[src/rtl/uart_pkg.sv]
// Shared UART definitions: receiver state encodings and sampling constants.
// Also holds the 2-of-3 majority helper used for bit decisions.
package uart_pkg;

    typedef enum logic [2:0] {
        S_IDLE  = 3'd0,
        S_START = 3'd1,
        S_DATA  = 3'd2,
        S_STOP  = 3'd3,
        S_BREAK = 3'd4
    } uart_state_e;

    localparam logic [3:0] SAMPLE_LO   = 4'd7;
    localparam logic [3:0] SAMPLE_MID  = 4'd8;
    localparam logic [3:0] SAMPLE_HI   = 4'd9;
    localparam logic [3:0] LAST_SAMPLE = 4'd15;
    localparam int         DATA_BITS   = 8;

    function automatic logic maj3(
        input logic a,
        input logic b,
        input logic c
    );
        return (a & b) | (a & c) | (b & c);
    endfunction

endpackage

[src/rtl/uart_os_tick_gen.sv]
// Oversample tick generator: one-cycle tick every DIV clocks.
// clear restarts the count so sampling can be phase-aligned to an edge.
module uart_os_tick_gen #(
    parameter int DIV = 325
) (
    input  logic clk,
    input  logic rst,
    input  logic clear,
    output logic tick
);

    localparam int              CW   = (DIV > 1) ? $clog2(DIV) : 1;
    localparam logic [CW-1:0]   LAST = CW'(DIV - 1);

    logic [CW-1:0] cnt_q;
    logic [CW-1:0] cnt_d;

    always_comb begin
        cnt_d = cnt_q + 1'b1;
        if (clear || (cnt_q == LAST)) begin
            cnt_d = '0;
        end
    end

    assign tick = (cnt_q == LAST) && !clear;

    always_ff @(posedge clk) begin
        if (!rst) begin
            cnt_q <= '0;
        end else begin
            cnt_q <= cnt_d;
        end
    end

endmodule

[src/rtl/uart_rx_os16.sv]
// 16x-oversampled 8N1 UART receiver with majority voting,
// false-start rejection, framing/overrun pulses and valid/ready output.
module uart_rx_os16
    import uart_pkg::*;
#(
    parameter int CLOCK_FREQ = 50000000,
    parameter int BAUD_RATE  = 9600,
    parameter int OVERSAMPLE = 16
) (
    input  logic       clk,
    input  logic       rst,
    input  logic       rx,
    input  logic       rx_ready,
    output logic [7:0] rx_data,
    output logic       rx_valid,
    output logic       frame_err,
    output logic       overrun_err,
    output logic       rx_busy
);

    localparam int DIV = CLOCK_FREQ / (BAUD_RATE * OVERSAMPLE);

    uart_state_e state_q;
    logic        rx_meta_q;
    logic        rx_s_q;
    logic [3:0]  s_q;
    logic [2:0]  idx_q;
    logic [7:0]  shift_q;
    logic        smp_lo_q;
    logic        smp_mid_q;
    logic [7:0]  data_q;
    logic        valid_q;
    logic        ferr_q;
    logic        oerr_q;
    logic        busy_q;

    logic tick;
    logic start_det;
    logic maj;
    logic at_hi;
    logic at_last;

    assign start_det = (state_q == S_IDLE) && !rx_s_q;
    assign maj       = maj3(smp_lo_q, smp_mid_q, rx_s_q);
    assign at_hi     = tick && (s_q == SAMPLE_HI);
    assign at_last   = tick && (s_q == LAST_SAMPLE);

    uart_os_tick_gen #(
        .DIV (DIV)
    ) u_tick (
        .clk   (clk),
        .rst   (rst),
        .clear (start_det),
        .tick  (tick)
    );

    always_ff @(posedge clk) begin
        if (!rst) begin
            state_q   <= S_IDLE;
            rx_meta_q <= 1'b1;
            rx_s_q    <= 1'b1;
            s_q       <= '0;
            idx_q     <= '0;
            shift_q   <= '0;
            smp_lo_q  <= 1'b0;
            smp_mid_q <= 1'b0;
            data_q    <= '0;
            valid_q   <= 1'b0;
            ferr_q    <= 1'b0;
            oerr_q    <= 1'b0;
            busy_q    <= 1'b0;
        end else begin
            rx_meta_q <= rx;
            rx_s_q    <= rx_meta_q;
            ferr_q    <= 1'b0;
            oerr_q    <= 1'b0;

            if (valid_q && rx_ready) begin
                valid_q <= 1'b0;
            end

            if (tick) begin
                s_q <= s_q + 4'd1;
                if (s_q == SAMPLE_LO) begin
                    smp_lo_q <= rx_s_q;
                end
                if (s_q == SAMPLE_MID) begin
                    smp_mid_q <= rx_s_q;
                end
            end

            unique case (state_q)
                S_IDLE: begin
                    if (!rx_s_q) begin
                        state_q <= S_START;
                        s_q     <= '0;
                        idx_q   <= '0;
                        busy_q  <= 1'b1;
                    end
                end
                S_START: begin
                    if (at_hi && maj) begin
                        state_q <= S_IDLE;
                        busy_q  <= 1'b0;
                    end else if (at_last) begin
                        state_q <= S_DATA;
                        idx_q   <= '0;
                    end
                end
                S_DATA: begin
                    if (at_hi) begin
                        shift_q <= {maj, shift_q[7:1]};
                    end
                    if (at_last) begin
                        idx_q <= idx_q + 3'd1;
                        if (idx_q == 3'(DATA_BITS - 1)) begin
                            state_q <= S_STOP;
                        end
                    end
                end
                S_STOP: begin
                    // Leave half a bit early so the next start edge is not missed
                    if (at_hi) begin
                        if (maj) begin
                            state_q <= S_IDLE;
                            busy_q  <= 1'b0;
                            if (!valid_q || rx_ready) begin
                                data_q  <= shift_q;
                                valid_q <= 1'b1;
                            end else begin
                                oerr_q <= 1'b1;
                            end
                        end else begin
                            state_q <= S_BREAK;
                            ferr_q  <= 1'b1;
                        end
                    end
                end
                S_BREAK: begin
                    if (rx_s_q) begin
                        state_q <= S_IDLE;
                        busy_q  <= 1'b0;
                    end
                end
                default: begin
                    state_q <= S_IDLE;
                    busy_q  <= 1'b0;
                end
            endcase
        end
    end

    assign rx_data     = data_q;
    assign rx_valid    = valid_q;
    assign frame_err   = ferr_q;
    assign overrun_err = oerr_q;
    assign rx_busy     = busy_q;

endmodule

[config.mk]
export PLATFORM = asap7
export DESIGN_NAME = uart_rx_os16
export DESIGN_NICKNAME = d
export VERILOG_FILES = /design/src/rtl/uart_pkg.sv /design/src/rtl/uart_os_tick_gen.sv /design/src/rtl/uart_rx_os16.sv
export SDC_FILE = /design/constraint.sdc
export NUM_CORES = 1
export LEC_CHECK = 0
export ABC_CLOCK_PERIOD_IN_PS = 500
export BUFFER_PORTS_ARGS = -buffer_cell BUFx2_ASAP7_75t_R
export CAP_MARGIN = 20
export CORE_ASPECT_RATIO = 1.5
export CORE_UTILIZATION = 40
export CORNER = WC
export DETAILED_ROUTE_END_ITERATION = 7
export SETUP_SLACK_MARGIN = 40.0
export SYNTH_ARGS = -nofsm -noshare
export SYNTH_HDL_FRONTEND = slang
export SYNTH_SLANG_ARGS = --single-unit
[constraint.sdc]
# times in ps, capacitances in fF
create_clock -name clk -period 500 [get_ports clk]
set_input_delay 50 -clock clk [delete_from_list [all_inputs] [get_ports clk]]
set_output_delay 50 -clock clk [all_outputs]
set_load 5 [all_outputs]
==> results of run 1 <==
==> per-layer routing <==
layer	wire, um	vias up	share of wire (%)	global-route usage [%]
M6	0	0	0	0
M2	172	1060	36	9.21
M7	0	-	0	0
M4	23	17	4.8	1.77
M3	265	50	56	12.1
M5	15	0	3.1	2.05
M1	-	855	-	-
==> cell type report <==
| class | instances | area (sq um) | share of cell area [%] |
|---|---|---|---|
| Inverter | 39 | 1.71 | 4.86 |
| Clock inverter | 1 | 0.0729 | 0.208 |
| Timing Repair Buffer | 45 | 3.46 | 9.84 |
| Sequential cell | 43 | 12.5 | 35.7 |
| Clock buffer | 7 | 0.831 | 2.37 |
| Tap cell | 80 | 2.33 | 6.64 |
| Multi-Input combinational cell | 138 | 14.2 | 40.4 |
==> sequential cells by signal (all words and copies together) (netlist names) <==
name,count
state_q,3
rx_s_q,1
u_tick.cnt_q,9
overrun_err,1
idx_q,3
frame_err,1
rx_valid,1
rx_meta_q,1
shift_q,8
smp_lo_q,1
smp_mid_q,1
rx_data,8
rx_busy,1
s_q,4
==> where the power goes <==
part,switching (mW),total [mW],internal (mW)
logic,0.0145,0.0263,0.0115
clock network,0.0254,0.0496,0.0242
registers,0.00115,0.0837,0.0825
total,0.0410,0.160,0.118
==> kinds of logic after synthesis <==
group | after synthesis | synth area share, %
adders and majority gates | 1 | 0.416
buffers and inverters | 69 | 15.6
DFF | 43 | 39.7
xor gates and xnor gates | 5 | 2.54
and+or+nand+nor | 91 | 26.8
AOI/OAI and AO/OA | 41 | 14.9
==> tightest hold or removal path, stage by stage <==
cell and delay (ps):
BUFx2 19, NOR2x1 16, AND5x1 35
==> path summary, 6_finish.rpt <==
path                               from                     end  depth (start not counted)  slack (ps)
max          u_tick.cnt_q[1]$_SDFF_PP0_   idx_q[2]$_SDFFE_PN0P_                          7          51
min                            rx_ready  overrun_err$_SDFF_PN0_                          3          15
max reg2reg  u_tick.cnt_q[1]$_SDFF_PP0_   idx_q[2]$_SDFFE_PN0P_                          7          51
min reg2reg        rx_meta_q$_SDFF_PN1_       rx_s_q$_SDFF_PN1_                          1          69
==> cells in the mapped netlist, drive strengths merged (3+ instances only) <==
| master | n | area [sq um] |
|---|---|---|
| AND2 | 7 | 0.612 |
| OR3 | 12 | 1.05 |
| NOR2 | 8 | 0.700 |
| AND3 | 13 | 1.14 |
| OR5 | 3 | 0.365 |
| BUF | 30 | 3.22 |
| OA211 | 24 | 2.80 |
| XOR2 | 3 | 0.481 |
| OR4 | 8 | 0.846 |
| OR2 | 5 | 0.467 |
| NAND2 | 30 | 2.62 |
| INV | 39 | 1.71 |
| DFFHQN | 43 | 12.5 |
| AO21 | 9 | 0.787 |
| OAI21 | 3 | 0.350 |
==> timing repair <==
| action | CTS | global route |
|---|---|---|
| pin swaps | 1 | 9 |
| setup buffers | 5 | 10 |
| gates resized for setup | 0 | 7 |
| endpoints found under the setup margin | 20 | 20 |
| hold endpoints to repair | 1 | 0 |
| hold buffers | 1 | 0 |
==> run_results.csv, run 1 <==
group,metric,value,unit
outcome,run_status,"finished, final reports clean",
timing,timing.final.ws_setup,50.5,ps
synth,syn_nets,254,
synth,yosysWarningCount,1,
power_and_ir_drop,p_total,160,uW
cts,cts_buffer_depth,2,
finish,final_common_cell,"DFFHQNx1",
floorplanning,io_pins,16,
timing,fin_crit_sh,89.9,%
detailed_routing,drc,0,
finish,syn2layout_area_growth,11.2,%
synth,synth_ff_type,"DFFHQNx1",
setup_path,cp_slowest_cell,"DFFHQNx1",
cts,cts_tree,"built",
timing,fmax,2220,MHz
timing,fin_tns_setup,0,ps
placement,gp_congestion,0.505,
synth,synth_area,31.6,sq um
global_routing,first_global_vias,1886,
global_routing,grt_usage,5.20,%
setup_path,cp_data_required_time,560,ps
setup_path,worst-setup-path-type,"register to register",
timing,tightest_slew,143,ps
timing,min_period,449,ps
cts,clk_latency,82,ps
cts,cts-root-buf,"BUFx4",
cts,path_clk_slew,36,ps
timing,whs,15.0,ps
detailed_routing,ant_nets,0,
placement,dp_hpwl,357,um
setup_path,path_cells,"NAND2x1 -> OR5x1 -> BUFx3 -> OR3x1 -> OA211x2 -> OR4x1 -> AOI221x1",
synth,avgSynthCellArea,0.126,sq um
setup_path,path_buf_inv,1,
placement,dp.cells,329,
global_routing,overflow,0,
cts,cts_max_level,2,
setup_path,critPathLaunchType,"register",
synth,ys_ff_latch,43,
global_routing,grt_max_degree,32,
synth,synthArstFlopShare,0,%
finish,final_layout_size_suffix_gt1_share,37.4,%
placement,placed_area,32.8,sq um
detailed_routing,totalWireLength,477,um
setup_path,crit_family,"simple AND/OR/NAND/NOR gates",
floorplanning,start_util,40.7,%
floorplanning,fp.dieH,12.9,um
worst_hold_path,hp-class,"input port to register",
cts,cts.sinks,43,
placement,pre_cts_slack,25.7,ps
synth,synthCells,250,
global_routing,grt_pass1_wl,807,um
setup_path,worst_ep_arrival_time,510,ps
cts,cts_inserted_buffers,5,
setup_path,cp_slowest_stage_delay,88,ps
finish,fin_util,45.3,%
timing,setup_viol,0,
finish,antennaDiodeCount,0,
finish,layout_common_cells,"43 x DFFHQNx1, 41 x BUFx2, 39 x INVx1",
placement,numPortBuffers,15,
detailed_routing,drt_iter0_drc,27,
synth,yosysSeqAreaShare,39.7,%
power_and_ir_drop,p_leak,465,nW
timing,skew,5.05,ps
power_and_ir_drop,cellPowerDensity,4550,nW/um^2
synth,synth_cell_types,33,
finish,nNetsFinal,276,
power_and_ir_drop,peakVddDrop,0.00145,V
setup_path,worstPathMaxFanout,6,
detailed_routing,routedWlPerCell,1.35,um
floorplanning,row_count,40,
finish,fin_cells,353,
run,cap_viol_max_count,0,
floorplanning,dieArea,119,sq um
finish,fin_area,35.1,sq um
detailed_routing,drtPass1Iterations,3,
timing,rsz0062_at_grt,"true",
floorplanning,design.core.area,77.6,sq um
timing,timing.slew.headroom,55.4,%
timing,drv_slew,0,
timing,hold_violations,0,
floorplanning,die_width,9.25,um
finish,fillers,424,
setup_path,end_kind,"register",
detailed_routing,drt-vias-per-instance,5.61,
detailed_routing,vias,1982,
Power figures use the tool's default switching activity.
==> run 2, diff against run 1 <==
Settings changed: ABC_AREA set to 1, ABC_CLOCK_PERIOD_IN_PS 500 to 560, GPL_ROUTABILITY_DRIVEN set to 0.
Clock period 500 ps to 560 ps, I/O delays scaled along.
==> run 2 against run 1 <==
  * Core utilization rose by 0.82 points
  * Critical endpoint is now idx_q[0]$_SDFFE_PN0P_
  * Fmax decreased by 5.4%
  * Worst setup slack improved by 35 ps
  * Die area up 12%
  * Worst hold slack got worse by 7.0 ps
  * Synthesized cell count grew 17%
  * Final cell count up 12%
  * Power is 17% higher
  * Global-route usage increased by 0.18 points
  * Clock skew up 1.6 ps
  * First-iteration DRC count rose by 63%
  * Routed wire length increased by 13%
==> run_results.csv, run 2 <==
group,metric,value,unit
outcome,run_status,"finished, final reports clean",
floorplanning,io_pins,16,
cts,cts_hold_buf,0,
detailed_routing,dr_wl_m4,21,um
setup_path,worst_ep_arrival_time,536,ps
detailed_routing,drt-vias-per-instance,5.51,
detailed_routing,drt_iter0_drc,44,
finish,antennaDiodeCount,0,
finish,nNetsFinal,313,
synth,synthMostInstantiatedCell,"INVx1",
timing,setup_viol,0,
synth,synth_commonest_cells,"46 x INVx1, 43 x DFFHQNx1, 23 x NAND2x1, 22 x OAI21x1",
power_and_ir_drop,p_leak,470,nW
cts,postCtsSetupBuffers,0,
floorplanning,design.core.area,87.6,sq um
placement,dp_hpwl,434,um
cts,clk_latency,83,ps
setup_path,path_cells,"INVx2 -> NOR3x2 -> NAND3x1 -> NOR3x1 -> AOI21x1 -> OAI21x1 -> AND2x2 -> NOR2x2",
synth,synthArstFlopShare,0,%
detailed_routing,route.m3.wl,301,um
detailed_routing,wl_m2,205,um
cts,cts_tree,"built",
worst_hold_path,hp-class,"input port to register",
synth,synthCells,293,
synth,synth_area,36.1,sq um
timing,fin_crit_sh,84.8,%
global_routing,overflow,0,
global_routing,grt_pass1_wl,920,um
finish,fin_util,46.1,%
finish,largest_reg_flops,9,
synth,synth_area_leaders,"DFFHQNx1 35%, OAI21x1 7.1%, INVx1 5.6%",
finish,layout.area.seq,12.5,sq um
detailed_routing,ant_nets,0,
run,cap_viol_max_count,0,
timing,skew,6.68,ps
finish,regMostFlops,"u_tick.cnt_q",
power_and_ir_drop,peakVddDrop,0.00162,V
floorplanning,fp.dieH,13.6,um
finish,fillers,490,
detailed_routing,totalWireLength,541,um
finish,fin_cells,394,
timing,timing.final.ws_setup,85.1,ps
synth,yosysWarningCount,1,
global_routing,grt_max_degree,27,
timing,rsz0062_at_grt,"false",
synth,yosysSeqAreaShare,34.7,%
global_routing,first_global_vias,2122,
timing,fin_tns_setup,0,ps
synth,ys_ff_latch,43,
placement,pre_cts_slack,87.3,ps
cts,cts_max_level,2,
setup_path,worst-setup-path-type,"register to register",
setup_path,worstPathMaxFanout,12,
synth,synth_ff_type,"DFFHQNx1",
cts,cts_buffer_depth,2,
floorplanning,start_util,41.2,%
finish,syn2layout_area_growth,11.8,%
timing,timing.slew.headroom,55.0,%
power_and_ir_drop,cellPowerDensity,4640,nW/um^2
placement,dp.cells,386,
setup_path,end_kind,"register",
setup_path,critPathLaunchType,"register",
finish,multi_input_area,20.5,sq um
floorplanning,die_width,9.76,um
setup_path,cp_data_required_time,622,ps
cts,cts_resized,0,
timing,min_period,475,ps
cts,cts-root-buf,"BUFx4",
finish,final_layout_size_suffix_gt1_share,24.2,%
floorplanning,row_count,42,
finish,final_common_cell,"INVx1",
detailed_routing,vias,2170,
detailed_routing,drtPass1Iterations,2,
timing,hold_violations,0,
synth,synth_cell_types,31,
timing,tightest_slew,144,ps
placement,numPortBuffers,15,
detailed_routing,routedWlPerCell,1.37,um
setup_path,cp_slowest_stage_delay,105,ps
global_routing,grt_usage,5.38,%
synth,yosysTopAreaCell,"DFFHQNx1",
synth,syn_nets,297,
detailed_routing,drc,0,
finish,layout_common_cells,"46 x INVx1, 43 x DFFHQNx1, 23 x NAND2x1",
setup_path,cp_slowest_cell,"DFFHQNx1",
cts,path_clk_slew,39,ps
synth,yosysTopAreaCellShare,34.7,%
cts,cts_inserted_buffers,5,
floorplanning,dieArea,133,sq um
cts,cts.sinks,43,
synth,avgSynthCellArea,0.123,sq um
timing,fmax,2110,MHz
timing,whs,7.91,ps
timing,drv_slew,0,
-- run 2: critical path: cells and delay by family (launching register included) --
| family | cells | cell delay, ps |
|---|---|---|
| AOI/OAI and AO/OA | 2 | 84 |
| buffers and inverters | 1 | 40 |
| DFF | 1 | 105 |
| and+or+nand+nor | 5 | 221 |
-- run 2: final cells by class --
class	instances	share of cell area, %
repair buffers	18	3.29
clock buffers	8	3.03
flip-flops and latches	43	31.1
inverters	51	5.71
well taps	84	6.07
multi-input cells	190	50.8
-- run 2: path summary, 6_finish.rpt --
check	slack, ps	depth (start not counted)	to	start
setup reg to reg	85	8	idx_q[0]$_SDFFE_PN0P_	u_tick.cnt_q[7]$_SDFF_PP0_
setup / recovery	85	8	idx_q[0]$_SDFFE_PN0P_	u_tick.cnt_q[7]$_SDFF_PP0_
hold / removal	8	2	rx_meta_q$_SDFF_PN1_	rx
hold reg to reg	69	1	rx_s_q$_SDFF_PN1_	rx_meta_q$_SDFF_PN1_
-- run 2: kinds of logic (layout without fill, tap and decap cells) --
| family | Yosys count | in the layout | synth area share (%) |
|---|---|---|---|
| AO/OA/AOI/OAI | 55 | 55 | 16.6 |
| XOR/XNOR | 1 | 1 | 0.444 |
| adder cells (fa/ha/maj) | 1 | 1 | 0.363 |
| buffers and inverters | 60 | 77 | 8.44 |
| flip-flops | 43 | 43 | 34.7 |
| AND/OR/NAND/NOR | 133 | 133 | 39.4 |
-- run 2: where the power goes --
group	leakage [nW]	switching [mW]	internal, mW
sequential	111	0.00359	0.0766
clock	23.3	0.0233	0.0338
combinational	335	0.0306	0.0190
total	470	0.0575	0.129
-- run 2: routing by layer --
layer	global-route usage (%)	up-vias	share of wire, %
M1	-	967	-
M2	10.2	1140	38
M3	12.4	50	56
M4	1.56	13	3.9
M5	1.70	0	2.4
M6	0	0	0
M7	0	-	0
-- run 2: stage by stage --
stage | cell area, sq um | total power [mW]
final | 40.4 | 0.187
after floorplan | 36.1 | 0.129
after detailed placement | 39.1 | 0.134
after global placement | 39.1 | 0.134
after global routing | 40.4 | 0.193
after CTS | 40.4 | 0.189
